The PDK used here is IHP SG13G2 with a modified .lib file: the timing, capacitance and power values were changed, while the .lef, .gds and wire RC files are unchanged. All results below are for the modified .lib, and differ from what the original PDK gives.

**src/rtl/core_isa_pkg.sv**
```systemverilog
// core_isa_pkg: instruction word layout, opcode constants, fetch state encoding
// Contents: MASK_LSB/OPCODE_W field layout, opcode constants, has_operand(), fetch_state_t.
package core_isa_pkg;
    localparam int MASK_LSB = 12;
    localparam int OPCODE_W = 12;
    localparam logic [OPCODE_W-1:0] OP_LOADA = 12'd3;
    localparam logic [OPCODE_W-1:0] OP_JUMPZ = 12'd9;
    localparam logic [OPCODE_W-1:0] OP_JUMPN = 12'd13;
    localparam logic [OPCODE_W-1:0] OP_NOP   = 12'd47;
    localparam logic [OPCODE_W-1:0] OP_ENDOP = 12'd48;
    typedef enum logic [2:0] {
        S_IDLE, S_ADDR, S_DATA, S_OADDR, S_ODATA, S_PRES, S_HALT
    } fetch_state_t;
    function automatic logic has_operand(input logic [OPCODE_W-1:0] op);
        return op == OP_LOADA || op == OP_JUMPZ || op == OP_JUMPN;
    endfunction
endpackage

```
**src/rtl/fetch_predecode.sv**
```systemverilog
// fetch_predecode: combinational decode of a fetched word for one core
// Ports: instr_data in; mask_hit, opcode, has_operand, is_jump, is_end out.
module fetch_predecode
    import core_isa_pkg::*;
#(
    parameter int CORE_ID = 0,
    parameter int DATA_W  = 16
) (
    input  logic [DATA_W-1:0]   instr_data,
    output logic                mask_hit,
    output logic [OPCODE_W-1:0] opcode,
    output logic                has_operand,
    output logic                is_jump,
    output logic                is_end
);
    // Whole mask nibble is ANDed with this core's one-hot select.
    assign mask_hit    = |(instr_data[MASK_LSB +: 4] & (4'b0001 << CORE_ID));
    assign opcode      = instr_data[OPCODE_W-1:0];
    assign has_operand = core_isa_pkg::has_operand(opcode);
    assign is_jump     = opcode == OP_JUMPZ || opcode == OP_JUMPN;
    assign is_end      = opcode == OP_ENDOP;
endmodule

```
**src/rtl/instr_fetch_unit.sv**
```systemverilog
// instr_fetch_unit: per-core instruction fetch sequencer with mask filtering and operand assembly
// Ports: clock/reset/start control; instr_addr/instr_data memory port (1-cycle latency);
// instr_valid/instr_ready/instr_opcode/instr_operand/instr_has_operand presentation;
// branch_taken redirect qualifier; busy/halted status.
// Optional macro IFU_SKIP_COUNT_EN adds skip_count (saturating count of skipped words).
module instr_fetch_unit
    import core_isa_pkg::*;
#(
    parameter int CORE_ID  = 0,
    parameter int RESET_PC = 0,
    parameter int ADDR_W   = 16,
    parameter int DATA_W   = 16
) (
    input  logic                clock,
    input  logic                reset,
    input  logic                start,
    output logic [ADDR_W-1:0]   instr_addr,
    input  logic [DATA_W-1:0]   instr_data,
    output logic                instr_valid,
    input  logic                instr_ready,
    output logic [OPCODE_W-1:0] instr_opcode,
    output logic [DATA_W-1:0]   instr_operand,
    output logic                instr_has_operand,
    input  logic                branch_taken,
    output logic                busy,
    output logic                halted
`ifdef IFU_SKIP_COUNT_EN
    ,
    output logic [15:0]         skip_count
`endif
);
    fetch_state_t        state;
    logic [ADDR_W-1:0]   pc;
    logic                mask_hit, pd_has, pd_jump, pd_end, jump_r, end_r;
    logic [OPCODE_W-1:0] pd_opcode;

    assign instr_addr = pc;

    fetch_predecode #(.CORE_ID(CORE_ID), .DATA_W(DATA_W)) u_predecode (
        .instr_data (instr_data),
        .mask_hit   (mask_hit),
        .opcode     (pd_opcode),
        .has_operand(pd_has),
        .is_jump    (pd_jump),
        .is_end     (pd_end)
    );

    always_ff @(posedge clock) begin
        if (reset) begin
            state             <= S_IDLE;
            pc                <= ADDR_W'(RESET_PC);
            instr_valid       <= 1'b0;
            instr_opcode      <= '0;
            instr_operand     <= '0;
            instr_has_operand <= 1'b0;
            jump_r            <= 1'b0;
            end_r             <= 1'b0;
            busy              <= 1'b0;
            halted            <= 1'b0;
        end else begin
            case (state)
                S_IDLE: if (start) begin
                    state <= S_ADDR;
                    pc    <= ADDR_W'(RESET_PC);
                    busy  <= 1'b1;
                end
                S_ADDR: state <= S_DATA;
                S_DATA: begin
                    // A skipped operand-bearing instruction also steps over its operand word.
                    pc <= pc + ADDR_W'((!mask_hit && pd_has) ? 2 : 1);
                    if (!mask_hit) begin
                        state <= S_ADDR;
                    end else begin
                        instr_opcode      <= pd_opcode;
                        instr_has_operand <= pd_has;
                        instr_operand     <= '0;
                        jump_r            <= pd_jump;
                        end_r             <= pd_end;
                        state             <= pd_has ? S_OADDR : S_PRES;
                        instr_valid       <= !pd_has;
                    end
                end
                S_OADDR: state <= S_ODATA;
                S_ODATA: begin
                    instr_operand <= instr_data;
                    pc            <= pc + ADDR_W'(1);
                    state         <= S_PRES;
                    instr_valid   <= 1'b1;
                end
                S_PRES: if (instr_ready) begin
                    instr_valid <= 1'b0;
                    if (end_r) begin
                        state  <= S_HALT;
                        busy   <= 1'b0;
                        halted <= 1'b1;
                    end else begin
                        if (jump_r && branch_taken) pc <= ADDR_W'(instr_operand);
                        state <= S_ADDR;
                    end
                end
                default: ;
            endcase
        end
    end

`ifdef IFU_SKIP_COUNT_EN
    always_ff @(posedge clock) begin
        if (reset || (state == S_IDLE && start)) skip_count <= '0;
        else if (state == S_DATA && !mask_hit && skip_count != 16'hFFFF) skip_count <= skip_count + 16'd1;
    end
`endif
endmodule

```
**config.mk**
```make
export PLATFORM = ihp-sg13g2
export DESIGN_NAME = instr_fetch_unit
export DESIGN_NICKNAME = d
export VERILOG_FILES = /design/src/rtl/core_isa_pkg.sv /design/src/rtl/fetch_predecode.sv /design/src/rtl/instr_fetch_unit.sv
export SDC_FILE = /design/constraint.sdc
export NUM_CORES = 1
export LEC_CHECK = 0
export BUFFER_PORTS_ARGS = -buffer_cell sg13g2_buf_2
export CORE_MARGIN = 17
export CORE_UTILIZATION = 30
export DETAILED_ROUTE_END_ITERATION = 10
export GPL_ROUTABILITY_DRIVEN = 0
export GPL_TIMING_DRIVEN = 0
export LIB_FILES = /design/modified/sg13g2_stdcell_typ_1p20V_25C.lib
export SLEW_MARGIN = 20
export SYNTH_ARGS = -nofsm -noshare
export SYNTH_HDL_FRONTEND = slang
export SYNTH_SLANG_ARGS = --single-unit
```
**constraint.sdc**
```tcl
create_clock -name clock -period 6.14 [get_ports clock]
set_input_delay 1.228 -clock clock [delete_from_list [all_inputs] [get_ports clock]]
set_output_delay 1.228 -clock clock [all_outputs]
set_load 0.02 [all_outputs]
```
**ihp-sg13g2_excerpts/config.mk**
```make
# From ihp-sg13g2/config.mk (excerpt)
# A value set with ?= is a default, which the design's own settings replace.
export DONT_USE_CELLS += \
sg13g2_lgcp_1 \
sg13g2_sighold \
sg13g2_slgcp_1 \
sg13g2_dfrbp_2
export MIN_ROUTING_LAYER    ?= Metal2
export MAX_ROUTING_LAYER    ?= Metal5
```
**ihp-sg13g2_excerpts/tech.lef**
```lef
# From ihp-sg13g2/lef/sg13g2_tech.lef (excerpt)
LAYER Metal1
  TYPE ROUTING ;
  DIRECTION HORIZONTAL ;
  PITCH 0.42 ;
  WIDTH 0.16 ;
END Metal1
LAYER Metal2
  TYPE ROUTING ;
  DIRECTION VERTICAL ;
  PITCH 0.48 ;
  WIDTH 0.20 ;
END Metal2
LAYER Metal3
  TYPE ROUTING ;
  DIRECTION HORIZONTAL ;
  PITCH 0.42 ;
  WIDTH 0.20 ;
END Metal3
LAYER Metal4
  TYPE ROUTING ;
  DIRECTION VERTICAL ;
  PITCH 0.48 ;
  WIDTH 0.20 ;
END Metal4
LAYER Metal5
  TYPE ROUTING ;
  DIRECTION HORIZONTAL ;
  PITCH 0.42 ;
  WIDTH 0.20 ;
END Metal5
# From ihp-sg13g2/lef/sg13g2_stdcell.lef (excerpt)
SITE CoreSite
  CLASS CORE ;
  SIZE 0.48 BY 3.78 ;
END CoreSite
```
**ihp-sg13g2_excerpts/setRC.tcl**
```tcl
# From ihp-sg13g2/setRC.tcl (excerpt)
# Resistance in kohm and capacitance in pF, per um of wire. Final timing uses extracted values instead.
set_layer_rc -layer Metal2 -resistance 2.53519E-03 -capacitance 1.69121E-04
set_layer_rc -layer Metal3 -resistance 1.54329E-03 -capacitance 1.82832E-04
set_layer_rc -layer Metal4 -resistance 6.31424E-04 -capacitance 1.66454E-04
set_layer_rc -layer Metal5 -resistance 6.84051E-04 -capacitance 8.57431E-05
set_wire_rc -signal -resistance 2.07259E-03 -capacitance 1.73072E-04
set_wire_rc -clock -resistance 2.48603E-03 -capacitance 1.44812E-04
```
**ihp-sg13g2_excerpts/modified/cells.lib**
```liberty
/* Modified .lib (not the original IHP SG13G2 values) */
/* Excerpt of the modified library that the flow read. Cells: for some kinds of gate, the type with
   the most instances after synthesis of run 1. Some cells of the worst setup path after layout of
   run 1 are included. Some of that path's arcs have their delay table, with only the index points
   near the path's slews and loads. The other tables are samples, cut to their first index points.
   Everything else is left out. */
/* /design/modified/sg13g2_stdcell_typ_1p20V_25C.lib (modified) */
library (sg13g2_stdcell_typ_1p20V_25C) {
  delay_model : table_lookup;
  capacitive_load_unit (1,pf);
  leakage_power_unit : "1pW";
  time_unit : "1ns";
  voltage_unit : "1V";
  nom_voltage : 1.2;
  power_lut_template (POWER_7x7ds1) {
    variable_1 : input_transition_time;
    variable_2 : total_output_net_capacitance;
  }
  lu_table_template (TIMING_DELAY_7x7ds1) {
    variable_1 : input_net_transition;
    variable_2 : total_output_net_capacitance;
  }
  power_lut_template (passive_POWER_7x1ds1) {
    variable_1 : input_transition_time;
  }
  cell (sg13g2_a21oi_1) {
    area : 9.072;
    cell_leakage_power : 58.3833;
    pin (Y) {
      direction : "output";
      function : "!((A1*A2)+B1)";
      max_capacitance : 0.3;
      internal_power () {
        related_pin : "B1";
        rise_power (POWER_7x7ds1) {
          index_1 ("0.0186, 0.0966");
          index_2 ("0.001, 0.0234");
          values ( \
            "0.00194021, 0.00232732", \
            "0.00188878, 0.00211201" \
          );
        }
      }
    }
    pin (A1) {
      direction : "input";
      capacitance : 0.00241114;
    }
    pin (A2) {
      direction : "input";
      capacitance : 0.00243959;
    }
    pin (B1) {
      direction : "input";
      capacitance : 0.00230263;
    }
  }
  cell (sg13g2_a21oi_2) {
    area : 14.5152;
    pin (Y) {
      direction : "output";
      function : "!((A1*A2)+B1)";
      max_capacitance : 0.6;
      timing () {
        related_pin : "A2";
        timing_sense : negative_unate;
        timing_type : combinational;
        cell_rise (TIMING_DELAY_7x7ds1) {
          index_1 ("0.0966, 0.174, 0.3294");
          index_2 ("0.001, 0.0468, 0.078");
          values ( \
            "0.138246, 0.385187, 0.544391", \
            "0.166382, 0.434176, 0.595008", \
            "0.202476, 0.520714, 0.691662" \
          );
        }
      }
    }
    pin (A1) {
      direction : "input";
      capacitance : 0.00465043;
    }
    pin (A2) {
      direction : "input";
      capacitance : 0.00486422;
    }
    pin (B1) {
      direction : "input";
      capacitance : 0.00451209;
    }
  }
  cell (sg13g2_and2_1) {
    area : 9.072;
    cell_leakage_power : 90.8226;
    pin (X) {
      direction : "output";
      function : "(A*B)";
      max_capacitance : 0.3;
      timing () {
        related_pin : "A";
        timing_sense : positive_unate;
        timing_type : combinational;
        cell_rise (TIMING_DELAY_7x7ds1) {
          index_1 ("0.0186, 0.0966, 0.174");
          index_2 ("0.001, 0.0234");
          values ( \
            "0.0682864, 0.139134", \
            "0.101442, 0.173292", \
            "0.123199, 0.195901" \
          );
        }
      }
    }
    pin (A) {
      direction : "input";
      capacitance : 0.00264426;
    }
    pin (B) {
      direction : "input";
      capacitance : 0.00263756;
    }
  }
  cell (sg13g2_buf_1) {
    area : 7.2576;
    cell_leakage_power : 81.6346;
    pin (X) {
      direction : "output";
      function : "A";
      max_capacitance : 0.3;
    }
    pin (A) {
      direction : "input";
      capacitance : 0.00262553;
    }
  }
  cell (sg13g2_buf_2) {
    area : 9.072;
    pin (X) {
      direction : "output";
      function : "A";
      max_capacitance : 0.6;
      timing () {
        related_pin : "A";
        timing_sense : positive_unate;
        timing_type : combinational;
        cell_fall (TIMING_DELAY_7x7ds1) {
          index_1 ("0.0186, 0.0966");
          index_2 ("0.001, 0.0468");
          values ( \
            "0.117822, 0.236556", \
            "0.187844, 0.309088" \
          );
        }
      }
    }
    pin (A) {
      direction : "input";
      capacitance : 0.00303834;
    }
  }
  cell (sg13g2_dfrbpq_1) {
    area : 48.9888;
    cell_leakage_power : 296.099;
    pin (Q) {
      direction : "output";
      function : "IQ";
      max_capacitance : 0.3;
      timing () {
        related_pin : "CLK";
        timing_sense : non_unate;
        timing_type : rising_edge;
        cell_rise (TIMING_DELAY_7x7ds1) {
          index_1 ("0.0186, 0.0966, 0.174");
          index_2 ("0.001, 0.0234, 0.039");
          values ( \
            "0.248536, 0.352274, 0.421146", \
            "0.308274, 0.412926, 0.481983", \
            "0.349088, 0.453548, 0.522587" \
          );
        }
      }
    }
    pin (CLK) {
      direction : "input";
      capacitance : 0.00224344;
      internal_power () {
        rise_power (passive_POWER_7x1ds1) {
          index_1 ("0.0186, 0.0966");
          values ( \
            "0.0117096, 0.0113001" \
          );
        }
      }
    }
    pin (D) {
      direction : "input";
      capacitance : 0.00114989;
    }
    pin (RESET_B) {
      direction : "input";
      capacitance : 0.00412019;
    }
    ff (IQ,IQN) {
      clear : "RESET_B'";
      clocked_on : "CLK";
      next_state : "D";
    }
  }
  cell (sg13g2_inv_1) {
    area : 5.4432;
    cell_leakage_power : 35.9118;
    pin (Y) {
      direction : "output";
      function : "!(A)";
      max_capacitance : 0.3;
      timing () {
        related_pin : "A";
        timing_sense : negative_unate;
        timing_type : combinational;
        cell_rise (TIMING_DELAY_7x7ds1) {
          index_1 ("0.0186, 0.0966");
          index_2 ("0.001, 0.0234");
          values ( \
            "0.0318753, 0.13159", \
            "0.0617418, 0.197437" \
          );
        }
      }
    }
    pin (A) {
      direction : "input";
      capacitance : 0.00223661;
    }
  }
  cell (sg13g2_mux2_1) {
    area : 18.144;
    cell_leakage_power : 96.0722;
    pin (X) {
      direction : "output";
      function : "(!S*A0)+(S*A1)";
      max_capacitance : 0.3;
      timing () {
        related_pin : "A0";
        timing_sense : positive_unate;
        timing_type : combinational;
        cell_rise (TIMING_DELAY_7x7ds1) {
          index_1 ("0.0186, 0.0966, 0.174");
          index_2 ("0.001, 0.0234, 0.039");
          values ( \
            "0.1112, 0.2106, 0.27308", \
            "0.161187, 0.261055, 0.32367", \
            "0.195202, 0.296327, 0.359144" \
          );
        }
      }
    }
    pin (A0) {
      direction : "input";
      capacitance : 0.00239127;
    }
    pin (A1) {
      direction : "input";
      capacitance : 0.00248076;
    }
    pin (S) {
      direction : "input";
      capacitance : 0.00434327;
    }
  }
  cell (sg13g2_nand2_1) {
    area : 7.2576;
    cell_leakage_power : 51.1847;
    pin (Y) {
      direction : "output";
      function : "!(A*B)";
      max_capacitance : 0.3;
      internal_power () {
        related_pin : "B";
        rise_power (POWER_7x7ds1) {
          index_1 ("0.0186, 0.0966");
          index_2 ("0.001, 0.0234, 0.039");
          values ( \
            "0.00182224, 0.00196007, 0.00193701", \
            "0.00167973, 0.0018329, 0.00183776" \
          );
        }
      }
    }
    pin (A) {
      direction : "input";
      capacitance : 0.00271277;
    }
    pin (B) {
      direction : "input";
      capacitance : 0.00279943;
    }
  }
  cell (sg13g2_nand4_1) {
    area : 10.8864;
    pin (Y) {
      direction : "output";
      function : "!(A*B*C*D)";
      max_capacitance : 0.3;
      timing () {
        related_pin : "B";
        timing_sense : negative_unate;
        timing_type : combinational;
        cell_rise (TIMING_DELAY_7x7ds1) {
          index_1 ("0.174, 0.3294");
          index_2 ("0.001, 0.0234, 0.039");
          values ( \
            "0.147855, 0.338278, 0.433721", \
            "0.187655, 0.445961, 0.56442" \
          );
        }
      }
      timing () {
        related_pin : "C";
        timing_sense : negative_unate;
        timing_type : combinational;
        cell_fall (TIMING_DELAY_7x7ds1) {
          index_1 ("0.174, 0.3294, 0.6408");
          index_2 ("0.001, 0.0234, 0.039");
          values ( \
            "0.239388, 0.610681, 0.851737", \
            "0.291012, 0.701982, 0.950734", \
            "0.360446, 0.857629, 1.12829" \
          );
        }
      }
    }
    pin (A) {
      direction : "input";
      capacitance : 0.00269877;
    }
    pin (B) {
      direction : "input";
      capacitance : 0.00282972;
    }
    pin (C) {
      direction : "input";
      capacitance : 0.00284733;
    }
    pin (D) {
      direction : "input";
      capacitance : 0.00281938;
    }
  }
  cell (sg13g2_nor2_1) {
    area : 7.2576;
    cell_leakage_power : 30.6817;
    pin (Y) {
      direction : "output";
      function : "!(A+B)";
      max_capacitance : 0.3;
    }
    pin (A) {
      direction : "input";
      capacitance : 0.00234132;
    }
    pin (B) {
      direction : "input";
      capacitance : 0.00224768;
    }
  }
  cell (sg13g2_nor4_2) {
    area : 21.7728;
    pin (Y) {
      direction : "output";
      function : "!(A+B+C+D)";
      max_capacitance : 0.6;
      timing () {
        related_pin : "B";
        timing_sense : negative_unate;
        timing_type : combinational;
        cell_rise (TIMING_DELAY_7x7ds1) {
          index_1 ("0.0186, 0.0966, 0.174");
          index_2 ("0.001, 0.0468, 0.078");
          values ( \
            "0.131938, 0.472699, 0.701497", \
            "0.163397, 0.505806, 0.735061", \
            "0.183872, 0.532136, 0.761876" \
          );
        }
      }
    }
    pin (A) {
      direction : "input";
      capacitance : 0.00443434;
    }
    pin (B) {
      direction : "input";
      capacitance : 0.00440221;
    }
    pin (C) {
      direction : "input";
      capacitance : 0.00436749;
    }
    pin (D) {
      direction : "input";
      capacitance : 0.00426116;
    }
  }
  cell (sg13g2_o21ai_1) {
    area : 9.072;
    cell_leakage_power : 94.98;
    pin (Y) {
      direction : "output";
      function : "!((A1+A2)*B1)";
      max_capacitance : 0.3;
      timing () {
        related_pin : "A1";
        timing_sense : negative_unate;
        timing_type : combinational;
        cell_rise (TIMING_DELAY_7x7ds1) {
          index_1 ("0.0186, 0.0966");
          index_2 ("0.001, 0.0234, 0.039");
          values ( \
            "0.0929097, 0.310842, 0.460068", \
            "0.132534, 0.355884, 0.505504" \
          );
        }
      }
    }
    pin (A1) {
      direction : "input";
      capacitance : 0.00279839;
    }
    pin (A2) {
      direction : "input";
      capacitance : 0.0027727;
    }
    pin (B1) {
      direction : "input";
      capacitance : 0.00266399;
    }
  }
  cell (sg13g2_or2_1) {
    area : 9.072;
    cell_leakage_power : 86.1713;
    pin (X) {
      direction : "output";
      function : "(A+B)";
      max_capacitance : 0.3;
    }
    pin (A) {
      direction : "input";
      capacitance : 0.00266625;
    }
    pin (B) {
      direction : "input";
      capacitance : 0.00248089;
    }
  }
  cell (sg13g2_or4_1) {
    area : 14.5152;
    pin (X) {
      direction : "output";
      function : "(A+B+C+D)";
      max_capacitance : 0.3;
      timing () {
        related_pin : "D";
        timing_sense : positive_unate;
        timing_type : combinational;
        cell_fall (TIMING_DELAY_7x7ds1) {
          index_1 ("0.6408, 1.263");
          index_2 ("0.001, 0.0234, 0.039");
          values ( \
            "0.463702, 0.615767, 0.684908", \
            "0.581069, 0.754147, 0.82626" \
          );
        }
      }
    }
    pin (A) {
      direction : "input";
      capacitance : 0.00279488;
    }
    pin (B) {
      direction : "input";
      capacitance : 0.00269692;
    }
    pin (C) {
      direction : "input";
      capacitance : 0.00266154;
    }
    pin (D) {
      direction : "input";
      capacitance : 0.00257287;
    }
  }
  cell (sg13g2_tiehi) {
    area : 7.2576;
    cell_leakage_power : 26.7104;
    pin (L_HI) {
      direction : "output";
      function : "1";
    }
  }
  cell (sg13g2_xor2_1) {
    area : 14.5152;
    cell_leakage_power : 68.3823;
    pin (X) {
      direction : "output";
      function : "(A^B)";
      max_capacitance : 0.3;
      timing () {
        related_pin : "A";
        timing_sense : non_unate;
        timing_type : combinational;
        cell_rise (TIMING_DELAY_7x7ds1) {
          index_1 ("0.0186, 0.0966");
          index_2 ("0.001, 0.0234, 0.039");
          values ( \
            "0.073995, 0.24024, 0.354102", \
            "0.110048, 0.281946, 0.396178" \
          );
        }
      }
    }
    pin (A) {
      direction : "input";
      capacitance : 0.00442386;
    }
    pin (B) {
      direction : "input";
      capacitance : 0.00395442;
    }
  }
}
```
The following results are with the modified .lib, not the original.
# Cells and area after synthesis of run 1, for the excerpt's cell types
# cell count area_um2
set synth_cell_usage {}
lappend synth_cell_usage {nand2_1 62 450.0}
lappend synth_cell_usage {dfrbpq_1 53 2596.4}
lappend synth_cell_usage {a21oi_1 51 462.7}
lappend synth_cell_usage {o21ai_1 31 281.2}
lappend synth_cell_usage {buf_1 17 123.4}
lappend synth_cell_usage {nor2_1 17 123.4}
lappend synth_cell_usage {and2_1 11 99.8}
lappend synth_cell_usage {inv_1 10 54.4}
lappend synth_cell_usage {nand4_1 7 76.2}
lappend synth_cell_usage {mux2_1 3 54.4}
lappend synth_cell_usage {or2_1 3 27.2}
lappend synth_cell_usage {nor4_2 2 43.5}
lappend synth_cell_usage {buf_2 2 18.1}
lappend synth_cell_usage {a21oi_2 1 14.5}
lappend synth_cell_usage {or4_1 1 14.5}
lappend synth_cell_usage {xor2_1 1 14.5}
lappend synth_cell_usage {tiehi 1 7.3}
lappend synth_cell_usage {{types not in the excerpt (14)} 98 1061.1}
lappend synth_cell_usage {{all cells} 371 5522.7}

# Cell delays on the worst setup path of the routed design of run 1
# Extracted parasitics: loads include the wires, and delays are computed at the effective capacitance, not at the whole load.
dict set report layout_path_start {
  path_type {input to register}
  input_arrival_ns 1.2280
}
# cell pins edges input_wire_delay_ns in_slew_ns fanout load_cap_pF cell_delay_ns
set layout_path_arcs {}
lappend layout_path_arcs {buf_2 {A -> X} {fall -> fall} 0.0000 0.0001 3 0.0162 0.1403}
lappend layout_path_arcs {nor4_2 {B -> Y} {fall -> rise} 0.0002 0.0698 2 0.0116 0.2315}
lappend layout_path_arcs {nand4_1 {C -> Y} {rise -> fall} 0.0002 0.1946 6 0.0320 0.7554}
lappend layout_path_arcs {or4_1 {D -> X} {fall -> fall} 0.0010 0.7286 6 0.0297 0.6629}
lappend layout_path_arcs {a21oi_2 {A2 -> Y} {fall -> rise} 0.0009 0.2137 4 0.0233 0.3123}
lappend layout_path_arcs {nand4_1 {C -> Y} {rise -> fall} 0.0004 0.2978 1 0.0050 0.3524}
lappend layout_path_arcs {nand4_1 {B -> Y} {fall -> rise} 0.0001 0.2279 1 0.0031 0.1817}
dict set report layout_capture {
  arrival_time_ns 3.8675
  required_ns 6.4302
  setup_slack_ns 2.5627
}

The following results are with the modified .lib, not the original.
==> key figures, run 1 <==
Outcome
  – Status: finished, final reports clean

Clock tree
  – Postcts setup bufs: 0
  – Reg clk slew, reported paths: roughly 0.10 ns
  – TritonCTS buffer count: 9
  – Longest Clk Path Bufs: 2
  – CTS H-tree lvls: 3
  – CTS Sinks: between 50 and 60
  – TritonCTS clock tree: built
  – Resized cells post-CTS: 0
  – CTS Root Cell: buf_4
  – Clk Latency, worst-skew pair: 0.52 ns
  – Hold buffer count at CTS: 0

Critical path
  – CP max FO: 6
  – Req. time, crit path: between 6 and 7 ns
  – Internal reg-to-reg setup slack: around 2.9 ns
  – Crit-path cells: buf_2 -> nor4_2 -> nand4_1 -> or4_1 -> a21oi_2 -> nand4_1 -> nand4_1
  – CP peak stage delay: 0.76 ns
  – Data arrival, critical path: just under 4 ns
  – Most frequent cell on the critical path: nand4_1
  – Worst R2R End: instr_opcode[11]
  – Setup CP Type: input port to flip-flop
  – Crit-path slowest cell: nand4_1
  – Worst Reg2Reg Path Length in Cells: 8
  – Setup crit start kind: input port
  – Reg-to-Reg Start: state[1]
  – Crit. End Element: flip-flop

Cells and area
  – Filler instances: 1,187
  – Layout Nets: roughly 540
  – Area Overhead vs Synth: 23.42%
  – Layout cell share with drive strength beyond 1: 16.41%
  – Finished layout cell area: 6817 um2
  – Final core area utilization: 38.06%
  – Commonest non-fill, non-tap cell in the layout: buf_2
  – Antenna cells: 0
  – Commonest cells after routing, fill and taps aside: 70 x buf_2, 62 x nand2_1, 53 x dfrbpq_1, 53 x tiehi, 51 x a21oi_1

Route
  – DR WL Metal3: 6.552 mm
  – Wire length on Metal4: between 600 and 700 um
  – Antenna viol nets, final: 0
  – WL final: 14.20 mm
  – First-iteration detailed-routing DRC count: 225
  – Vias after detailed routing: 3,198
  – Routed WL per cell: about 27 um
  – Residual DRC: 0
  – Drt via density: between 6 and 7
  – Wire length on Metal2: 6.947 mm
  – Drt first pass iters: 4

Floorplanning
  – Boundary pin count: 69
  – Die H: 169.7 um
  – Die ar.: 28,790 um2
  – Initial Util: 30.84%
  – Core area: 17,910 um2
  – Cell row count: 35
  – Die Width: about 170 um
  – Tap cells: 0

Power and ir drop
  – VDD IR max: 1.796 mV
  – Tot Pwr: 757.7 uW
  – Leakage power total: between 0.3 and 0.4 uW
  – Pwr dens: ~110 nW/um2

Logic synthesis
  – Unique masters post-synth: 31
  – Syn Inst Count: between 300 and 400
  – Warnings, synthesis: 1
  – Main synth FF type: dfrbpq_1
  – Mean post-synth cell area: 14.89 um2
  – Register area share after synthesis: about 47%
  – Synthesized cell area: 5523 um2
  – Flops & latches, synth: 53

Timing
  – Endpoints failing hold: 0
  – Final setup violation count: 0
  – Hold slack final: 0.5248 ns
  – Rel. slew slack: 70.52%
  – Fin. max-slew vios: 0
  – Setup TNS: 0 ns
  – Max Fclk: 279.5 MHz
  – Fin crit period: 3.577 ns
  – Worst Tran Pin Value: 0.7391 ns
  – Pins over their fanout limit: 0
  – Period Utilization, post-route: 58.26%
  – RSZ-0062 raised after global routing: false
  – Skew final: 0.01477 ns

GRT
  – All-Layer GR Usage: 6.849%
  – Largest net degree at the start of global routing: 9
  – First-pass GRT wire length: around 22 mm
  – Remaining global-route overflow: 0
  – Vias in the first global route: 3,289
  – Antenna violations before repair: 0

Placement
  – Port bufs: 68
  – Dpl hpwl: 11.51 mm
  – Placement Cell Area: 6670 um2

Worst hold path
  – WHS Path Cells: 2
  – Hold path start: halted
  – Worst Hold Class: flip-flop to flip-flop
  – Hold EP: halted

Run
  – Max-cap violations: 0
## cell type report
cell class                      count  area [um2]  share of cell area [%]
Timing Repair Buffer               89       769.3                   11.29
Inverter                           10       54.43                  0.7985
Clock inverter                      3       16.33                  0.2396
Clock buffer                        9       130.6                   1.916
Tie cell                           53       384.7                   5.643
Multi-Input combinational cell    285        2680                   39.31
Buffer                             22       185.1                   2.715
Sequential cell                    53        2596                   38.09
## layer usage
| metal | vias to the layer above | share of wire, % | track usage, % |
|---|---|---|---|
| Metal5 | - | 0.077 | 0 |
| Metal1 | 1611 | - | - |
| Metal4 | 4 | 4.9 | 0.1736 |
| Metal2 | 1472 | 49 | 16.46 |
| Metal3 | 111 | 46 | 11.33 |
## cells in the mapped netlist, types with 2 or more instances
| library cell | number | share of area (%) |
|---|---|---|
| or3_1 | 2 | 0.46 |
| a21oi_1 | 51 | 8.4 |
| nand4_1 | 7 | 1.4 |
| nor2b_1 | 5 | 0.82 |
| nand3b_1 | 8 | 1.8 |
| dfrbpq_1 | 53 | 47 |
| nor2_1 | 17 | 2.2 |
| nand3_1 | 29 | 4.8 |
| a21o_1 | 4 | 0.92 |
| and4_1 | 3 | 0.79 |
| nor3_1 | 8 | 1.3 |
| a221oi_1 | 6 | 1.6 |
| and2_1 | 11 | 1.8 |
| or2_1 | 3 | 0.49 |
| mux2_1 | 3 | 0.99 |
| o21ai_1 | 31 | 5.1 |
| nor4_2 | 2 | 0.79 |
| and3_1 | 9 | 2.1 |
| nor4_1 | 4 | 0.79 |
| inv_1 | 10 | 0.99 |
| buf_2 | 2 | 0.33 |
| buf_1 | 17 | 2.2 |
| nand2_1 | 62 | 8.1 |
| a22oi_1 | 8 | 1.6 |
| nand2b_1 | 8 | 1.3 |
| buf_4 | 3 | 0.79 |
## critical path: cells and delay by family
kind | cells | cell delay (ns)
buf+inv | 1 | 0.14
simple gates | 5 | 2.18
compound gates | 1 | 0.31
## worst max-delay path by stage
stage,end,cells past startpoint,from,slack (ns)
detailed placement,instr_addr[13],7,instr_data[6],2.05
finish,instr_addr[13],7,instr_data[7],2.56
global placement,instr_addr[6],7,instr_data[7],2.10
global route,instr_addr[13],7,instr_data[8],2.40
CTS,instr_addr[13],7,instr_data[6],2.61
floorplan,instr_addr[7],6,instr_data[6],2.89
## cell families after synthesis
| family | after synthesis | synth area share, % |
|---|---|---|
| compound gates | 101 | 17.80 |
| xor+xnor | 1 | 0.2628 |
| buf+inv | 32 | 4.337 |
| flops | 53 | 47.01 |
| mux | 3 | 0.9856 |
| other cells | 1 | 0.1314 |
| simple gates | 180 | 29.47 |
## where the power goes
part           total, uW  internal (uW)  switching [uW]
combinational        111           40.4            70.4
sequential           516            508            8.67
clock                130           59.9            70.2
## through the flow
| stage | setup WS [ns] | std cells |
|---|---|---|
| after floorplan | 2.891 | 423 |
| after detailed placement | 2.051 | 512 |
| after global placement | 2.104 | 491 |
| after global routing | 2.403 | 524 |
| after CTS | 2.607 | 524 |
| final | 2.563 | 524 |
## registers in the layout, indices dropped and copies added (netlist names)
| register | flops |
|---|---|
| instr_opcode | 12 |
| jump_r | 1 |
| halted | 1 |
| busy | 1 |
| state | 3 |
| instr_has_operand | 1 |
| instr_operand | 16 |
| instr_addr | 16 |
| instr_valid | 1 |
| end_r | 1 |
(Power assumes the default switching activity.)
==> inputs of run 2 (changes only) <==
==> constraint.sdc (replaced) <==
create_clock -name clock -period 2.9 [get_ports clock]
set_input_delay 0.58 -clock clock [delete_from_list [all_inputs] [get_ports clock]]
set_output_delay 0.58 -clock clock [all_outputs]
set_load 0.02 [all_outputs]
The following results are with the modified .lib, not the original.
==> key figures, run 2 (synthesis results as in run 1) <==
Clock tree
  – TritonCTS buffer count: 9 (unchanged)
  – CTS H-tree lvls: 3 (unchanged)
  – Longest Clk Path Bufs: 2 (unchanged)
  – TritonCTS clock tree: built
  – Reg clk slew, reported paths: 0.10 ns (about the same)
  – Hold buffer count at CTS: 0 (unchanged)
  – CTS Sinks: 53 (unchanged)
  – Clk Latency, worst-skew pair: 0.52 ns (about the same)
  – CTS Root Cell: buf_4

Outcome
  – Status: finished, final reports clean

Power and ir drop
  – VDD IR max: 3.799 mV (+110%)
  – Tot Pwr: 1621 uW (+110%)
  – Leakage power total: 0.3370 uW (-0.45%)
  – Pwr dens: 233.6 nW/um2 (+110%)

Floorplanning
  – Cell row count: 35 (unchanged)
  – Die Width: 169.7 um (unchanged)
  – Initial Util: 30.84% (unchanged)
  – Die ar.: 28,790 um2 (unchanged)
  – Boundary pin count: 69 (unchanged)
  – Die H: 169.7 um (unchanged)
  – Tap cells: 0 (unchanged)
  – Core area: 17,910 um2 (unchanged)

Timing
  – Pins over their fanout limit: 0 (unchanged)
  – Rel. slew slack: 74.99% (+4.5 points)
  – Max Fclk: 377.4 MHz
  – Endpoints failing hold: 0 (unchanged)
  – Fin crit period: about 2.6 ns
  – Skew final: 0.01727 ns (+0.002497 ns)
  – Final setup violation count: 0 (unchanged)
  – Period Utilization, post-route: ~91%
  – Worst Tran Pin Value: 0.6272 ns (-0.1119 ns)
  – Fin. max-slew vios: 0 (unchanged)

Cells and area
  – Commonest non-fill, non-tap cell in the layout: buf_2
  – Final core area utilization: 38.75% (+0.69 points)
  – Commonest cells after routing, fill and taps aside: 80 x buf_2, 60 x nand2_1, 53 x tiehi
  – Area Overhead vs Synth: 25.66%
  – Antenna cells: 0 (unchanged)
  – Register area: 2598 um2 (about the same)
  – Multi-input gate area: 2707 um2 (+1.0%)
  – Layout cell share with drive strength beyond 1: 19.85% (+3.4 points)
  – Filler instances: 1,183 (-0.34%)
  – Finished layout cell area: 6940 um2 (+1.8%)
  – Layout Nets: 549 (+0.92%)

Critical path
  – Cell family with most CP delay: simple AND/OR/NAND/NOR gates
  – Setup crit start kind: flip-flop
  – Data arrival, critical path: 2.85 ns (-1.02 ns)
  – Req. time, crit path: 3.10 ns (-3.33 ns)
  – CP peak stage delay: 0.43 ns (-0.33 ns)
  – Crit. End Element: flip-flop
  – CP max FO: 8 (+2)
  – Crit-path cells: buf_8 -> nor2_1 -> nand2_2 -> nand3_1 -> buf_2 -> buf_1 -> a21oi_1 -> a221oi_1
  – Crit-path slowest cell: a221oi_1
  – CP bufs+invs: 3 (+2)
  – Setup CP Type: flip-flop to flip-flop

Worst hold path
  – Worst Hold Class: input port to flip-flop

Route
  – Antenna viol nets, final: 0 (unchanged)
  – First-iteration detailed-routing DRC count: 218 (-3.1%)
  – Routed WL per cell: 27.26 um (+0.56%)
  – WL final: 14.42 mm (+1.5%)
  – Drt via density: 6.185 (+1.3%)
  – Wire length on Metal4: 681 um (-1.3%)
  – Wire length on Metal2: 7.130 mm (+2.6%)
  – Vias after detailed routing: 3,272 (+2.3%)
  – Drt first pass iters: 4 (unchanged)
  – Residual DRC: 0 (unchanged)
  – DR WL Metal3: 6.600 mm (+0.73%)

GRT
  – First-pass GRT wire length: 22.45 mm (+0.65%)
  – All-Layer GR Usage: 6.911% (+0.062 points)
  – Remaining global-route overflow: 0 (unchanged)
  – Largest net degree at the start of global routing: 9 (unchanged)
  – Antenna violations before repair: 0 (unchanged)
  – Vias in the first global route: 3,290 (+0.030%)

Placement
  – Port bufs: 68 (unchanged)
  – Placement Cell Area: 6670 um2 (unchanged)
  – Dpl hpwl: 11.51 mm (unchanged)

Run
  – Max-cap violations: 0 (unchanged)
-- run 2: layout make-up --
class	count	area share, %
multi-input cells	285	39.01
flip-flops and latches	53	37.44
repair buffers	97	12.84
tie cells	53	5.542
plain buffers	19	2.275
clock buffers	9	1.882
inverters	10	0.7843
clock inverters	3	0.2353
-- run 2: metal layers --
| layer | GRT usage, % | up-vias | share of wire [%] |
|---|---|---|---|
| Metal4 | 0.1736 | 2 | 4.7 |
| Metal3 | 11.39 | 115 | 46 |
| Metal1 | - | 1623 | - |
| Metal5 | 0 | - | 0.042 |
| Metal2 | 16.66 | 1532 | 49 |
-- run 2: final timing paths --
kind | startpoint | end | slack (ns) | depth (start not counted)
max reg2reg | state[2] | instr_addr[5] | 0.25 | 8
max | state[2] | instr_addr[5] | 0.25 | 8
min | instr_data[13] | instr_operand[13] | 0.42 | 3
min reg2reg | halted | halted | 0.52 | 2
-- run 2: tightest hold or removal path: cells and delay by family --
kind            cells  cell delay, ns
simple gates        1            0.07
buf+inv             1            0.11
compound gates      1            0.11
-- run 2: timing repair --
item	CTS	global route
pin swaps	2	7
gates resized for setup	3	20
setup buffers	2	6
setup endpoints to repair	20	46
-- run 2: per-stage QoR --
stage / hold slack [ns] / worst slack (ns) / std cells / TNS, ns
floorplan: 0.4586 / 0.2987 / 423 / 0
global placement: 0.4865 / -0.4878 / 491 / -4.204
detailed placement: 0.4895 / -0.5408 / 512 / -7.162
CTS: 0.4034 / 0.01460 / 524 / 0
global route: 0.3889 / -0.02694 / 529 / -0.04547
finish: 0.4157 / 0.2502 / 529 / 0
-- run 2: where the power goes --
| group | total [uW] | switching (uW) | internal (uW) |
|---|---|---|---|
| clock network | 274 | 147 | 127 |
| registers | 1090 | 18.7 | 1080 |
| logic | 252 | 154 | 97.8 |
